===== src/rtl/pic_priority_ack.sv =====
// 8259-style priority resolver and INTA acknowledge sequencer.
// Resolves masked requests against the in-service register and runs the two-pulse INTA handshake.
module pic_priority_ack #(
  parameter int VECTOR_W = 8
) (
  input  logic                clk,
  input  logic                reset,
  input  logic [7:0]          IRR_Input,
  input  logic [7:0]          IMR,
  input  logic                INTA_n,
  input  logic [4:0]          vector_base,
  input  logic                auto_eoi,
  input  logic                eoi_valid,
  input  logic                eoi_specific,
  input  logic [2:0]          eoi_level,
  input  logic                eoi_rotate,
  output logic                INT,
  output logic [7:0]          clear_IRR,
  output logic                freeze,
  output logic [7:0]          ISR_Output,
  output logic [VECTOR_W-1:0] data_out,
  output logic                data_out_en
);

  typedef enum logic [1:0] {S_IDLE, S_ACK1, S_WAIT2, S_ACK2} state_t;

  state_t                r_state;
  logic                  r_inta_d;
  logic [7:0]            r_isr;
  logic                  r_int;
  logic [7:0]            r_clear_irr;
  logic                  r_freeze;
  logic [VECTOR_W-1:0]   r_data_out;
  logic                  r_data_out_en;
  logic                  r_spurious;
  logic [2:0]            r_level;
  logic [2:0]            r_lowest_pri;

  state_t                w_state_nx;
  logic [7:0]            w_req;
  logic [2:0]            w_req_lvl;
  logic [2:0]            w_isr_lvl;
  logic                  w_cond;
  logic                  w_fall;
  logic                  w_rise;
  logic                  w_int_nx;
  logic [7:0]            w_clr_nx;
  logic                  w_freeze_nx;
  logic [VECTOR_W-1:0]   w_dout_nx;
  logic                  w_den_nx;
  logic                  w_spur_nx;
  logic [2:0]            w_level_nx;
  logic [2:0]            w_lowest_nx;
  logic [7:0]            w_isr_set;
  logic [7:0]            w_isr_clr;
  logic [7:0]            w_isr_nx;

  // Scan starts just above the lowest-priority level and wraps mod 8.
  function automatic logic [2:0] f_pri_level(input logic [7:0] v, input logic [2:0] lowest);
    logic [2:0] idx;
    logic [2:0] res;
    logic       found;
    res   = 3'd7;
    found = 1'b0;
    for (int k = 1; k <= 8; k++) begin
      idx = lowest + 3'(k);
      if (!found && v[idx]) begin
        res   = idx;
        found = 1'b1;
      end
    end
    return res;
  endfunction

  // Rank 0 is the highest priority under the current rotation.
  function automatic logic [2:0] f_rank(input logic [2:0] lvl, input logic [2:0] lowest);
    return lvl - lowest - 3'd1;
  endfunction

  assign w_req     = IRR_Input & ~IMR;
  assign w_req_lvl = f_pri_level(w_req, r_lowest_pri);
  assign w_isr_lvl = f_pri_level(r_isr, r_lowest_pri);
  assign w_cond    = (w_req != 8'd0) &&
                     ((r_isr == 8'd0) ||
                      (f_rank(w_req_lvl, r_lowest_pri) < f_rank(w_isr_lvl, r_lowest_pri)));
  assign w_fall    = r_inta_d & ~INTA_n;
  assign w_rise    = ~r_inta_d & INTA_n;

  always_comb begin
    w_state_nx  = r_state;
    w_int_nx    = r_int;
    w_clr_nx    = 8'd0;
    w_freeze_nx = r_freeze;
    w_dout_nx   = r_data_out;
    w_den_nx    = r_data_out_en;
    w_spur_nx   = r_spurious;
    w_level_nx  = r_level;
    w_lowest_nx = r_lowest_pri;
    w_isr_set   = 8'd0;
    w_isr_clr   = 8'd0;

    case (r_state)
      S_IDLE: begin
        w_int_nx = w_cond;
        if (w_fall) begin
          w_state_nx  = S_ACK1;
          w_freeze_nx = 1'b1;
          w_int_nx    = 1'b0;
          if (w_cond) begin
            w_level_nx = w_req_lvl;
            w_isr_set  = 8'b1 << w_req_lvl;
            w_clr_nx   = 8'b1 << w_req_lvl;
            w_spur_nx  = 1'b0;
          end else begin
            w_level_nx = 3'd7;
            w_spur_nx  = 1'b1;
          end
        end
      end
      S_ACK1: begin
        if (w_rise) w_state_nx = S_WAIT2;
      end
      S_WAIT2: begin
        if (w_fall) begin
          w_state_nx = S_ACK2;
          w_dout_nx  = VECTOR_W'({vector_base, r_level});
          w_den_nx   = 1'b1;
        end
      end
      S_ACK2: begin
        if (w_rise) begin
          w_state_nx  = S_IDLE;
          w_den_nx    = 1'b0;
          w_freeze_nx = 1'b0;
          if (auto_eoi && !r_spurious) w_isr_clr = 8'b1 << r_level;
          if (auto_eoi && eoi_rotate)  w_lowest_nx = r_level;
        end
      end
      default: w_state_nx = S_IDLE;
    endcase

    // EOI may arrive in any state; an explicit EOI rotation overrides an AEOI one.
    if (eoi_valid) begin
      if (eoi_specific) begin
        w_isr_clr = w_isr_clr | (8'b1 << eoi_level);
        if (eoi_rotate) w_lowest_nx = eoi_level;
      end else if (r_isr != 8'd0) begin
        w_isr_clr = w_isr_clr | (8'b1 << w_isr_lvl);
        if (eoi_rotate) w_lowest_nx = w_isr_lvl;
      end
    end

    w_isr_nx = (r_isr & ~w_isr_clr) | w_isr_set;
  end

  always_ff @(posedge clk) begin
    if (reset) begin
      r_state       <= S_IDLE;
      r_inta_d      <= 1'b1;
      r_isr         <= 8'd0;
      r_int         <= 1'b0;
      r_clear_irr   <= 8'd0;
      r_freeze      <= 1'b0;
      r_data_out    <= '0;
      r_data_out_en <= 1'b0;
      r_spurious    <= 1'b0;
      r_level       <= 3'd7;
      r_lowest_pri  <= 3'd7;
    end else begin
      r_state       <= w_state_nx;
      r_inta_d      <= INTA_n;
      r_isr         <= w_isr_nx;
      r_int         <= w_int_nx;
      r_clear_irr   <= w_clr_nx;
      r_freeze      <= w_freeze_nx;
      r_data_out    <= w_dout_nx;
      r_data_out_en <= w_den_nx;
      r_spurious    <= w_spur_nx;
      r_level       <= w_level_nx;
      r_lowest_pri  <= w_lowest_nx;
    end
  end

  assign INT         = r_int;
  assign clear_IRR   = r_clear_irr;
  assign freeze      = r_freeze;
  assign ISR_Output  = r_isr;
  assign data_out    = r_data_out;
  assign data_out_en = r_data_out_en;

endmodule


===== config.mk =====
export PLATFORM = asap7
export DESIGN_NAME = pic_priority_ack
export DESIGN_NICKNAME = d
export VERILOG_FILES = /design/src/rtl/pic_priority_ack.sv
export SDC_FILE = /design/constraint.sdc
export NUM_CORES = 1
export LEC_CHECK = 0
export ABC_AREA = 1
export BUFFER_PORTS_ARGS = -buffer_cell BUFx4_ASAP7_75t_R
export CAP_MARGIN = 40
export CORE_MARGIN = 3
export CORE_UTILIZATION = 33
export CORNER = BC
export CTS_CLUSTER_DIAMETER = 50
export DETAILED_ROUTE_END_ITERATION = 16
export PLACE_DENSITY = 0.57
export SYNTH_ARGS = -nofsm -noshare
export SYNTH_HDL_FRONTEND = slang
export SYNTH_SLANG_ARGS = --single-unit
export TNS_END_PERCENT = 10

===== constraint.sdc =====
# times in ps, capacitances in fF
create_clock -name clk -period 860 [get_ports clk]
set_input_delay 129 -clock clk [delete_from_list [all_inputs] [get_ports clk]]
set_output_delay 129 -clock clk [all_outputs]
set_load 0.5 [all_outputs]

==> results of run 1 <==
-- critical path, cell delays in order, from the launching register on --
cell      delay [ps]
DFFHQNx1          60
BUFx3             43
XOR2x2            61
AOI21x1           23
OAI21x1           19
NAND2x2           15
NAND2x2           14
NOR2x2            18
NAND2x1           17
INVx1              7
AO221x1           22
AOI21x1           11
NAND2x1            7
AO21x1            23
INVx1             24
FAx1              53
INVx1             14
AND2x2            20
AOI21x1           10
AOI21x1           11
NAND2x1           13
OAI21x1           10
AOI21x1           25
NAND2x2           23
OAI21x1           13
-- routing by layer --
layer,routed length (um),GRT usage,up-vias
M1,-,-,2034
M2,581,0.101,2703
M3,798,0.102,247
M4,165,0.0225,50
M5,72,0.0139,0
M6,0,0,0
M7,0,0,-
-- flip-flops by register name, summed over array words and instances, names as in the netlist --
name / cells
INT: 1
ISR_Output: 8
clear_IRR: 8
data_out: 8
data_out_en: 1
freeze: 1
r_inta_d: 1
r_level: 3
r_lowest_pri: 3
r_spurious: 1
r_state: 2
-- synth_stat cells (all sizes together), types with 3 or more instances --
cell type / number / area share
AND2: 12 / 0.017
AND3: 28 / 0.039
AND4: 7 / 0.011
AO21: 24 / 0.033
AO221: 3 / 0.0070
AOI21: 51 / 0.095
BUF: 19 / 0.028
DFFHQN: 37 / 0.17
INV: 103 / 0.073
NAND2: 65 / 0.097
NAND3: 13 / 0.035
NOR2: 83 / 0.12
NOR3: 7 / 0.020
OA21: 27 / 0.044
OA211: 4 / 0.0074
OAI21: 74 / 0.14
OAI22: 3 / 0.0070
OR2: 5 / 0.0070
OR5: 8 / 0.015
XOR2: 3 / 0.0076
-- area by class of cell --
type | count | area, um2
fillers | 1004 | 114
multi-input cells | 429 | 45.8
flip-flops and latches | 37 | 10.8
repair buffers | 60 | 6.43
inverters | 103 | 4.62
well taps | 100 | 2.92
clock buffers | 6 | 0.948
clock inverters | 2 | 0.175
-- worst paths after layout --
check	start	end	slack, ps	cells past startpoint
setup / recovery	r_lowest_pri[0]	ISR_Output[3]	276	24
hold reg to reg	data_out_en	data_out_en	44	2
hold / removal	data_out_en	data_out_en	44	2
setup reg to reg	r_lowest_pri[0]	ISR_Output[3]	276	24
-- cell families (layout without fill, tap and decap cells) --
family	Yosys count	in the layout	share of synthesized area
DFF	37	37	0.171
buffers and inverters	122	171	0.101
xor gates and xnor gates	5	5	0.0130
adders and majority gates	2	2	0.00649
AOI/OAI and AO/OA	190	190	0.340
and+or+nand+nor	232	232	0.368
-- cell usage in the layout, fill, tap and decap left out, drive strengths merged --
| cell type | count |
|---|---|
| AOI21 | 51 |
| AND5 | 2 |
| OR2 | 5 |
| AO22 | 1 |
| NAND3 | 13 |
| XOR2 | 3 |
| DFFHQN | 37 |
| OA211 | 4 |
| AND3 | 28 |
| AND4 | 7 |
| XNOR2 | 2 |
| NAND2 | 65 |
| NOR2 | 83 |
| INV | 105 |
| AOI22 | 2 |
| AOI221 | 1 |
| OAI22 | 3 |
| OA21 | 27 |
| BUF | 66 |
| AO21 | 24 |
| OAI21 | 74 |
| AND2 | 12 |
| OR4 | 2 |
| AO221 | 3 |
| NOR3 | 7 |
| OR5 | 8 |
| FA | 2 |
-- through the flow --
| stage | cells | hold WS (ps) |
|---|---|---|
| floorplan | 588 | 42.4 |
| global placement | 727 | 43.7 |
| detailed placement | 729 | 43.8 |
| CTS | 737 | 44.6 |
| global route | 737 | 45.1 |
| finish | 737 | 44.1 |
==> metrics.md, run 1 <==
| Metric | Value |
|---|---|
| Least-Margin Pin Slew | ~130 ps |
| Nets | about 670 |
| Crit share post-route | 0.679 |
| Total grt overflow | 0 |
| RSZ-0062 raised after global routing | no |
| Seq/Total Area, Yosys | 0.171 |
| Final setup vio count | 0 |
| Synth Flop Type | DFFHQNx1 |
| Die Width | slightly below 20 um |
| Root Buffer | BUFx4 |
| N_diodes | 0 |
| Fin Setup TNS | 0 ps |
| Dpl ws | 275 ps |
| Hold buffer count at CTS | 0 |
| Status | complete, no violations |
| Cells after synthesis | a little under 600 |
| Yosys cell types | 36 |
| Final min period | between 500 and 600 ps |
| TritonCTS clock tree | built |
| PostCTS Resize Cnt | 0 |
| Die height | approximately 20 um |
| RePlAce Congestion | ~0.57 |
| Post-DP HPWL | approximately 1400 um |
| Via density per instance | 6.83 |
| First-pass GRT wire length | between 2000 and 2500 um |
| Via count | about 5000 |
| Min-Delay Path Class | reg -> reg |
| Share of cells above drive strength 1 | 0.221 |
| Die area | 392 um2 |
| Postcts setup bufs | 0 |
| ANT nets after route | 0 |
| WL per Instance | around 2.2 um |
| Layout area overhead | 13.9% |
| CTS Buf Count | 5 |
| I/O pin total | 58 |
| Peak fanout along the critical path | 24 |
| Flops & latches, synth | 37 |
| Post-Syn Area per Cell | approximately 0.11 um2 |
| Ys Warns | 1 |
| Synth async-reset ratio | 0 |
| DR iter-0 viols | just over 80 |
| Worst setup SP type | register |
| Core area | about 190 um2 |
| Drt total wl | about 1600 um |
| Worst Setup Slack, final | around 280 ps |
| Largest net degree at the start of global routing | 25 |
| Post-route DRC | 0 |
| Clock latency on the worst-skew pair | 43 ps |
| Starting Density | 0.338 |
| Site row count | 50 |
| Element type at the critical path end | register |
| GRT Util Overall | 0.0493 |
| Buffers on Ports | between 50 and 60 |
| Worst Path Required | between 800 and 900 ps |
| Clk buf depth | 2 |
| Max-cap violations | 0 |
| Critical path class | reg -> reg |
| Clk slew on worst S/H paths | 20 ps |
| H-tree depth | 2 |
| Mapped Nets | 621 |
| Max-slew violations | 0 |
| DR pass1 iterations | 4 |
| Relative slew slack | 0.590 |
| Vias in the first global route | approximately 4700 |
| Area after DPL | 70.5 um2 |
| Clock skew after layout | 3.17 ps |
| Fin area | 71.6 um2 |
| Synthesized area | around 63 um2 |
| Final core occ | 0.385 |
| Max Clock Freq | 1710 MHz |
| CTS Sinks | 37 |
| Final hold vios | 0 |
| Crit path DAT | around 620 ps |
Power of run 1 is left out: the tool's default activity adds up to more than one toggle a clock period on the data nets, which glitch-free logic cannot reach.
==> run 2: changes to the inputs <==
- ABC_AREA: 1 -> 0
- PLACE_DENSITY: 0.57 -> 0.59
- clock period: 860 -> 510 ps (I/O delays scaled with it)
==> run 2 against run 1 <==
Clock-buffer cell count unchanged. Sequential cell count did not move. Final cell count fell by 8.4%. Critical path depth is 4 lower. Worst hold slack worse by 0.68 ps. Fmax increased by 18%. Synthesized cell count is 12% lower. Worst setup slack got worse by 260 ps. Critical path type unchanged.
==> metrics.md, run 2 <==
| Metric | Value |
|---|---|
| Status | complete, no violations (unchanged) |
| Reg2reg end | ISR_Output[4] (was ISR_Output[3]) |
| Flops & latches, synth | 37 (unchanged) |
| Largest area contributor in the netlist | DFFHQNx1 (unchanged) |
| Element type at the critical path end | register (unchanged) |
| Synth cell count leaders | INVx1 (59), NAND2x1 (46), AND2x2 (42), OR3x1 (39), AND3x1 (38) (was INVx1 (96), NOR2x1 (78), OAI21x1 (74), NAND2x1 (58), AOI21x1 (51)) |
| Final hold vios | 0 (unchanged) |
| Relative slew slack | 0.671 (was 0.590) |
| Top delay family on crit path | simple AND/OR/NAND/NOR gates (was compound AO/OA/AOI/OAI gates) |
| Max-slew violations | 0 (unchanged) |
| Starting Density | 0.337 (was 0.338) |
| Worst Path Required | 550 ps (was 892 ps) |
| Largest net degree at the start of global routing | 25 (unchanged) |
| Mapped Nets | 552 (was 621) |
| Commonest cells after routing, fill and taps aside | BUFx4 (62), INVx1 (58), NAND2x1 (46) (was INVx1 (96), NOR2x1 (78), OAI21x1 (74)) |
| Share of cells above drive strength 1 | 0.371 (was 0.221) |
| Buffers on Ports | 57 (unchanged) |
| Final core occ | 0.391 (was 0.385) |
| Synth top area share | 0.188 (was 0.171) |
| Nets | 612 (was 669) |
| Crit share post-route | 0.973 (was 0.679) |
| Filler cell count | 886 (was 1004) |
| WL per Instance | 2.28 um (was 2.20 um) |
| Max-cap violations | 0 (unchanged) |
| DR WL M3 | 741 um (was 798 um) |
| DR pass1 iterations | 4 (unchanged) |
| Die area | 369 um2 (was 392 um2) |
| Final setup vio count | 0 (unchanged) |
| Sequential cell area | 10.8 um2 (about the same) |
| RSZ-0062 raised after global routing | no (unchanged) |
| I/O pin total | 58 (unchanged) |
| Total grt overflow | 0 (unchanged) |
| Via density per instance | 7.63 (was 6.83) |
| Footprint of the multi-input gates | 41.8 um2 (was 45.8 um2) |
| H-tree depth | 2 (unchanged) |
| Clk buf depth | 2 (unchanged) |
| Layout area overhead | 16.1% (was 13.9%) |
| Reg2Reg Depth | 20 (was 24) |
| Hold path endpoint | INT (was data_out_en) |
| Site row count | 48 (was 50) |
| Clock skew after layout | 2.67 ps (was 3.17 ps) |
| Core area | 171 um2 (was 186 um2) |
| Fin Setup TNS | 0 ps (unchanged) |
| Synthesized area | 57.5 um2 (was 62.9 um2) |
| Max Clock Freq | 2020 MHz (was 1710 MHz) |
| CP cell instances | INVx3 > AND2x2 > AO32x1 > OAI21x1 > AND4x1 > AND3x1 > AND3x1 > AOI211x1 > AOI21x1 > OR3x1 > INVx3 > FAx1 > AND2x2 > INVx1 > AOI21x1 > AOI211x1 > AND5x1 > MAJx2 > OA211x2 > AO33x2 (was BUFx3 > XOR2x2 > AOI21x1 > OAI21x1 > NAND2x2 > NAND2x2 > NOR2x2 > NAND2x1 > INVx1 > AO221x1 > AOI21x1 > NAND2x1 > AO21x1 > INVx1 > FAx1 > INVx1 > AND2x2 > AOI21x1 > AOI21x1 > NAND2x1 > OAI21x1 > AOI21x1 > NAND2x2 > OAI21x1) |
| Worst setup SP type | register (unchanged) |
| Critical path class | reg -> reg (unchanged) |
| Peak fanout along the critical path | 8 (was 24) |
| Routed M4 length | 161 um (was 165 um) |
| Yosys cell types | 47 (was 36) |
| Crit path DAT | 536 ps (was 615 ps) |
| DR iter-0 viols | 123 (was 82) |
| RePlAce Congestion | 0.550 (was 0.570) |
| R2R Setup Slk | 14 ps (was 276 ps) |
| Min-Delay Path Class | reg -> reg (unchanged) |
| Die height | 19.2 um (was 19.8 um) |
| GRT Util Overall | 0.0491 (was 0.0493) |
| CTS Buf Count | 5 (unchanged) |
| ANT nets after route | 0 (unchanged) |
| CP Buf/Inv Count | 3 (was 4) |
| Clock latency on the worst-skew pair | 42 ps (was 43 ps) |
| Die Width | 19.2 um (was 19.8 um) |
| Seq/Total Area, Yosys | 0.188 (was 0.171) |
| Crit-path slowest cell | DFFHQNx1 (was XOR2x2) |
| Slowest stage delay, CP | 62 ps (was 61 ps) |
| Hold wc startpoint | INT (was data_out_en) |
| Least-Margin Pin Slew | 105 ps (was 131 ps) |
| Top layer in use | M5 (unchanged) |
| Post-route DRC | 0 (unchanged) |
| Synth Flop Type | DFFHQNx1 (unchanged) |
| Drt total wl | 1540 um (was 1620 um) |
| Most common cell after layout, fill and taps aside | BUFx4 (was INVx1) |
| Vias in the first global route | 4695 (was 4719) |
| Via count | 5147 (was 5034) |
| Ys Warns | 1 (unchanged) |
| Worst hold stages | 2 (unchanged) |
| Cells after synthesis | 519 (was 588) |
| Top cells by area, synth | DFFHQNx1 (19%), NAND2x1 (7.0%), AND2x2 (6.4%) (was DFFHQNx1 (17%), OAI21x1 (14%), NOR2x1 (11%)) |
| CTS Sinks | 37 (unchanged) |
| TritonCTS clock tree | built (unchanged) |
| Post-DP HPWL | 1270 um (was 1370 um) |
| First-pass GRT wire length | 2390 um (was 2490 um) |
| Count leader, synth | INVx1 (unchanged) |
| R2R Path Start | r_lowest_pri[0] (unchanged) |
| Clk slew on worst S/H paths | 16 ps (was 20 ps) |
| Post-Syn Area per Cell | 0.111 um2 (was 0.107 um2) |
| Final min period | 496 ps (was 584 ps) |
| Synth async-reset ratio | 0 (unchanged) |
| Root Buffer | BUFx4 (unchanged) |
| WL M2 | 551 um (was 581 um) |
| N_diodes | 0 (unchanged) |
[run 2: cell types whose count changed in the layout (fill, tap and decap cells not counted), moves of 9 or more]
cell     change
NOR2x1      -59
OAI21x1     -59
AOI21x1     -46
OR3x1       +39
INVx1       -38
AND2x2      +30
OA211x2     +25
AO32x1      +23
BUFx3       +20
NAND2x1     -12
AND3x1      +10
NAND3x1      -9
[run 2: worst max path at each step]
stage | startpoint | depth (start not counted) | endpoint | slack [ps]
6_report | r_lowest_pri[0] | 20 | ISR_Output[4] | 14
2_1_floorplan | IMR[6] | 23 | ISR_Output[4] | 2
3_3_place_gp | IMR[2] | 21 | ISR_Output[4] | 9
3_5_place_dp | IMR[2] | 21 | ISR_Output[4] | 2
5_1_grt | r_lowest_pri[0] | 20 | ISR_Output[4] | 2
4_1_cts | r_lowest_pri[0] | 20 | ISR_Output[4] | 7
[run 2: per-stage QoR]
step,std cells,hold WS (ps),worst slack (ps),cell area [um2]
5_1_grt,675,45.7,1.90,66.8
4_1_cts,672,44.1,7.30,66.4
6_report,675,43.5,14.0,66.8
3_5_place_dp,665,44.0,1.85,65.6
2_1_floorplan,519,41.8,1.79,57.6
3_3_place_gp,665,42.8,9.10,65.6
[run 2: routing by layer]
layer | GRT usage | up-vias
M7 | 0 | -
M6 | 0 | 0
M5 | 0.0184 | 0
M4 | 0.0162 | 52
M3 | 0.0986 | 352
M2 | 0.105 | 2734
M1 | - | 2009
[run 2: cell families after synthesis]
group,after synthesis,synth area share
simple gates,231,0.373
buf+inv,87,0.0864
compound gates,152,0.319
flops,37,0.188
fa+ha+maj,4,0.0117
xor+xnor,8,0.0226
[run 2: layout make-up]
cell class | count | area share
multi-input cells | 395 | 0.626
flip-flops and latches | 37 | 0.162
repair buffers | 79 | 0.117
well taps | 96 | 0.0419
inverters | 61 | 0.0410
clock buffers | 6 | 0.0111
clock inverters | 1 | 0.00109
[run 2: worst min-delay path, delay by kind of cell, from the launching register on]
family | cells | cell delay, ps
compound gates | 1 | 5
simple gates | 1 | 13
flops | 1 | 38
[run 2: timing repair]
item                                   CTS  global route
setup endpoints to repair                0            16
hold buffers                             0             0
endpoints found under the hold margin    0             0
resized for setup                        0             1
setup buffers                            0             3
Power of run 2 is left out for the same reason.
==> run 3: changes to the inputs <==
- CTS_BUF_LIST: default -> BUFx4_ASAP7_75t_R BUFx8_ASAP7_75t_R
==> run 3 against run 2 <==
First-iteration DRC count grew 8.1%. Highest routed layer unchanged. Fmax shrank 0.28%. Critical path depth is the same. Register-to-register slack is essentially flat. Global-route usage is essentially flat. Utilization shrank 0.10 points. Die area is the same. Routed wire length grew 0.19%.
==> metrics.md, run 3 (same netlist as run 2, synthesis figures left out) <==
| Metric | Value |
|---|---|
| Largest net degree at the start of global routing | 25 (unchanged) |
| Min-Delay Path Class | reg -> reg (unchanged) |
| Top delay family on crit path | simple AND/OR/NAND/NOR gates (unchanged) |
| Max Clock Freq | 2010 MHz (was 2020 MHz) |
| Die Width | 19.2 um (unchanged) |
| Die height | 19.2 um (unchanged) |
| TritonCTS clock tree | built (unchanged) |
| Starting Density | 0.337 (unchanged) |
| Crit-path slowest cell | DFFHQNx1 (unchanged) |
| Most common cell after layout, fill and taps aside | BUFx4 (unchanged) |
| CP Buf/Inv Count | 3 (unchanged) |
| Vias in the first global route | 4716 (was 4695) |
| Final min period | 497 ps (was 496 ps) |
| RePlAce Congestion | 0.550 (unchanged) |
| Slowest stage delay, CP | 62 ps (about the same) |
| Max-cap violations | 0 (unchanged) |
| Max-slew violations | 0 (unchanged) |
| Crit share post-route | 0.975 (was 0.973) |
| WL M2 | 542 um (was 551 um) |
| Final hold vios | 0 (unchanged) |
| Via density per instance | 7.69 (was 7.63) |
| Filler cell count | 889 (was 886) |
| Post-route DRC | 0 (unchanged) |
| Total grt overflow | 0 (unchanged) |
| Fin Setup TNS | 0 ps (unchanged) |
| RSZ-0062 raised after global routing | no (unchanged) |
| Drt total wl | 1540 um (about the same) |
| Nets | 612 (unchanged) |
| I/O pin total | 58 (unchanged) |
| N_diodes | 0 (unchanged) |
| DR pass1 iterations | 4 (unchanged) |
| Worst setup SP type | register (unchanged) |
| Clock skew after layout | 2.68 ps (was 2.67 ps) |
| CP cell instances | INVx3 > AND2x2 > AO32x1 > OAI21x1 > AND4x1 > AND3x1 > AND3x1 > AOI211x1 > AOI21x1 > OR3x1 > INVx3 > FAx1 > AND2x2 > INVx1 > AOI21x1 > AOI211x1 > AND5x1 > MAJx2 > OA211x2 > AO33x2 (unchanged) |
| Relative slew slack | 0.669 (was 0.671) |
| Layout area overhead | 15.8% (was 16.1%) |
| Site row count | 48 (unchanged) |
| Crit path DAT | 538 ps (was 536 ps) |
| Buffers on Ports | 57 (unchanged) |
| Worst Path Required | 550 ps (about the same) |
| Via count | 5189 (was 5147) |
| CTS Buf Count | 5 (unchanged) |
| Final setup vio count | 0 (unchanged) |
| Clock latency on the worst-skew pair | 42 ps (about the same) |
| Commonest cells after routing, fill and taps aside | BUFx4 (62), INVx1 (58), NAND2x1 (46) (unchanged) |
| GRT Util Overall | 0.0489 (was 0.0491) |
| DR WL M3 | 745 um (was 741 um) |
| CTS Sinks | 37 (unchanged) |
| ANT nets after route | 0 (unchanged) |
| Status | complete, no violations (unchanged) |
| Share of cells above drive strength 1 | 0.371 (unchanged) |
| First-pass GRT wire length | 2390 um (about the same) |
| Core area | 171 um2 (unchanged) |
| Post-DP HPWL | 1270 um (unchanged) |
| H-tree depth | 2 (unchanged) |
| WL per Instance | 2.28 um (about the same) |
| Peak fanout along the critical path | 8 (unchanged) |
| Critical path class | reg -> reg (unchanged) |
| Element type at the critical path end | register (unchanged) |
| Least-Margin Pin Slew | 106 ps (was 105 ps) |
| Clk buf depth | 2 (unchanged) |
| Routed M4 length | 170 um (was 161 um) |
| Die area | 369 um2 (unchanged) |
| DR iter-0 viols | 133 (was 123) |
| Clk slew on worst S/H paths | 17 ps (was 16 ps) |
| Root Buffer | BUFx4 (unchanged) |
-- run 3: cell types whose count changed in the layout (fill, tap and decap cells not counted) --
cell    before  now
INVx2        1    2
BUFx12       1    0
-- run 3: worst paths after layout --
path | to | slack, ps | start | cells after the start
max | ISR_Output[4] | 13 | r_lowest_pri[0] | 20
min | INT | 43 | INT | 2
max reg2reg | ISR_Output[4] | 13 | r_lowest_pri[0] | 20
min reg2reg | INT | 43 | INT | 2
-- run 3: layout make-up --
type	count	area (um2)	share of cell area
repair buffers	79	7.80	0.117
flip-flops and latches	37	10.8	0.162
clock buffers	5	0.510	0.00766
well taps	96	2.80	0.0420
inverters	61	2.74	0.0412
clock inverters	2	0.131	0.00197
multi-input cells	395	41.8	0.628
-- run 3: worst min-delay path: stages, from the launching register on --
cell and delay (ps):
DFFHQNx1 38, OR3x1 13, OAI21x1 5
-- run 3: through the flow --
stage               setup slack [ps]  area, um2  std cells  hold slack (ps)  utilization
floorplan                       1.79       57.6        519             41.8            -
global placement                9.10       65.6        665             42.8        0.384
detailed placement              1.85       65.6        665             44.0        0.384
CTS                             7.11       66.2        672             44.1        0.388
global route                    1.62       66.6        675             45.7        0.390
finish                          12.6       66.6        675             43.5        0.390
-- run 3: routing by layer --
metal,vias up,GRT usage,share of wire
M1,2009,-,-
M2,2756,0.105,0.35
M3,368,0.0988,0.48
M4,56,0.0159,0.11
M5,0,0.0178,0.054
M6,0,0,0
M7,-,0,0
-- run 3: what timing repair did --
item / CTS / global route
gates resized for setup: 0 / 1
endpoints found under the setup margin: 0 / 16
hold buffers: 0 / 0
setup buffers: 0 / 3
Power of run 3 is left out for the same reason.
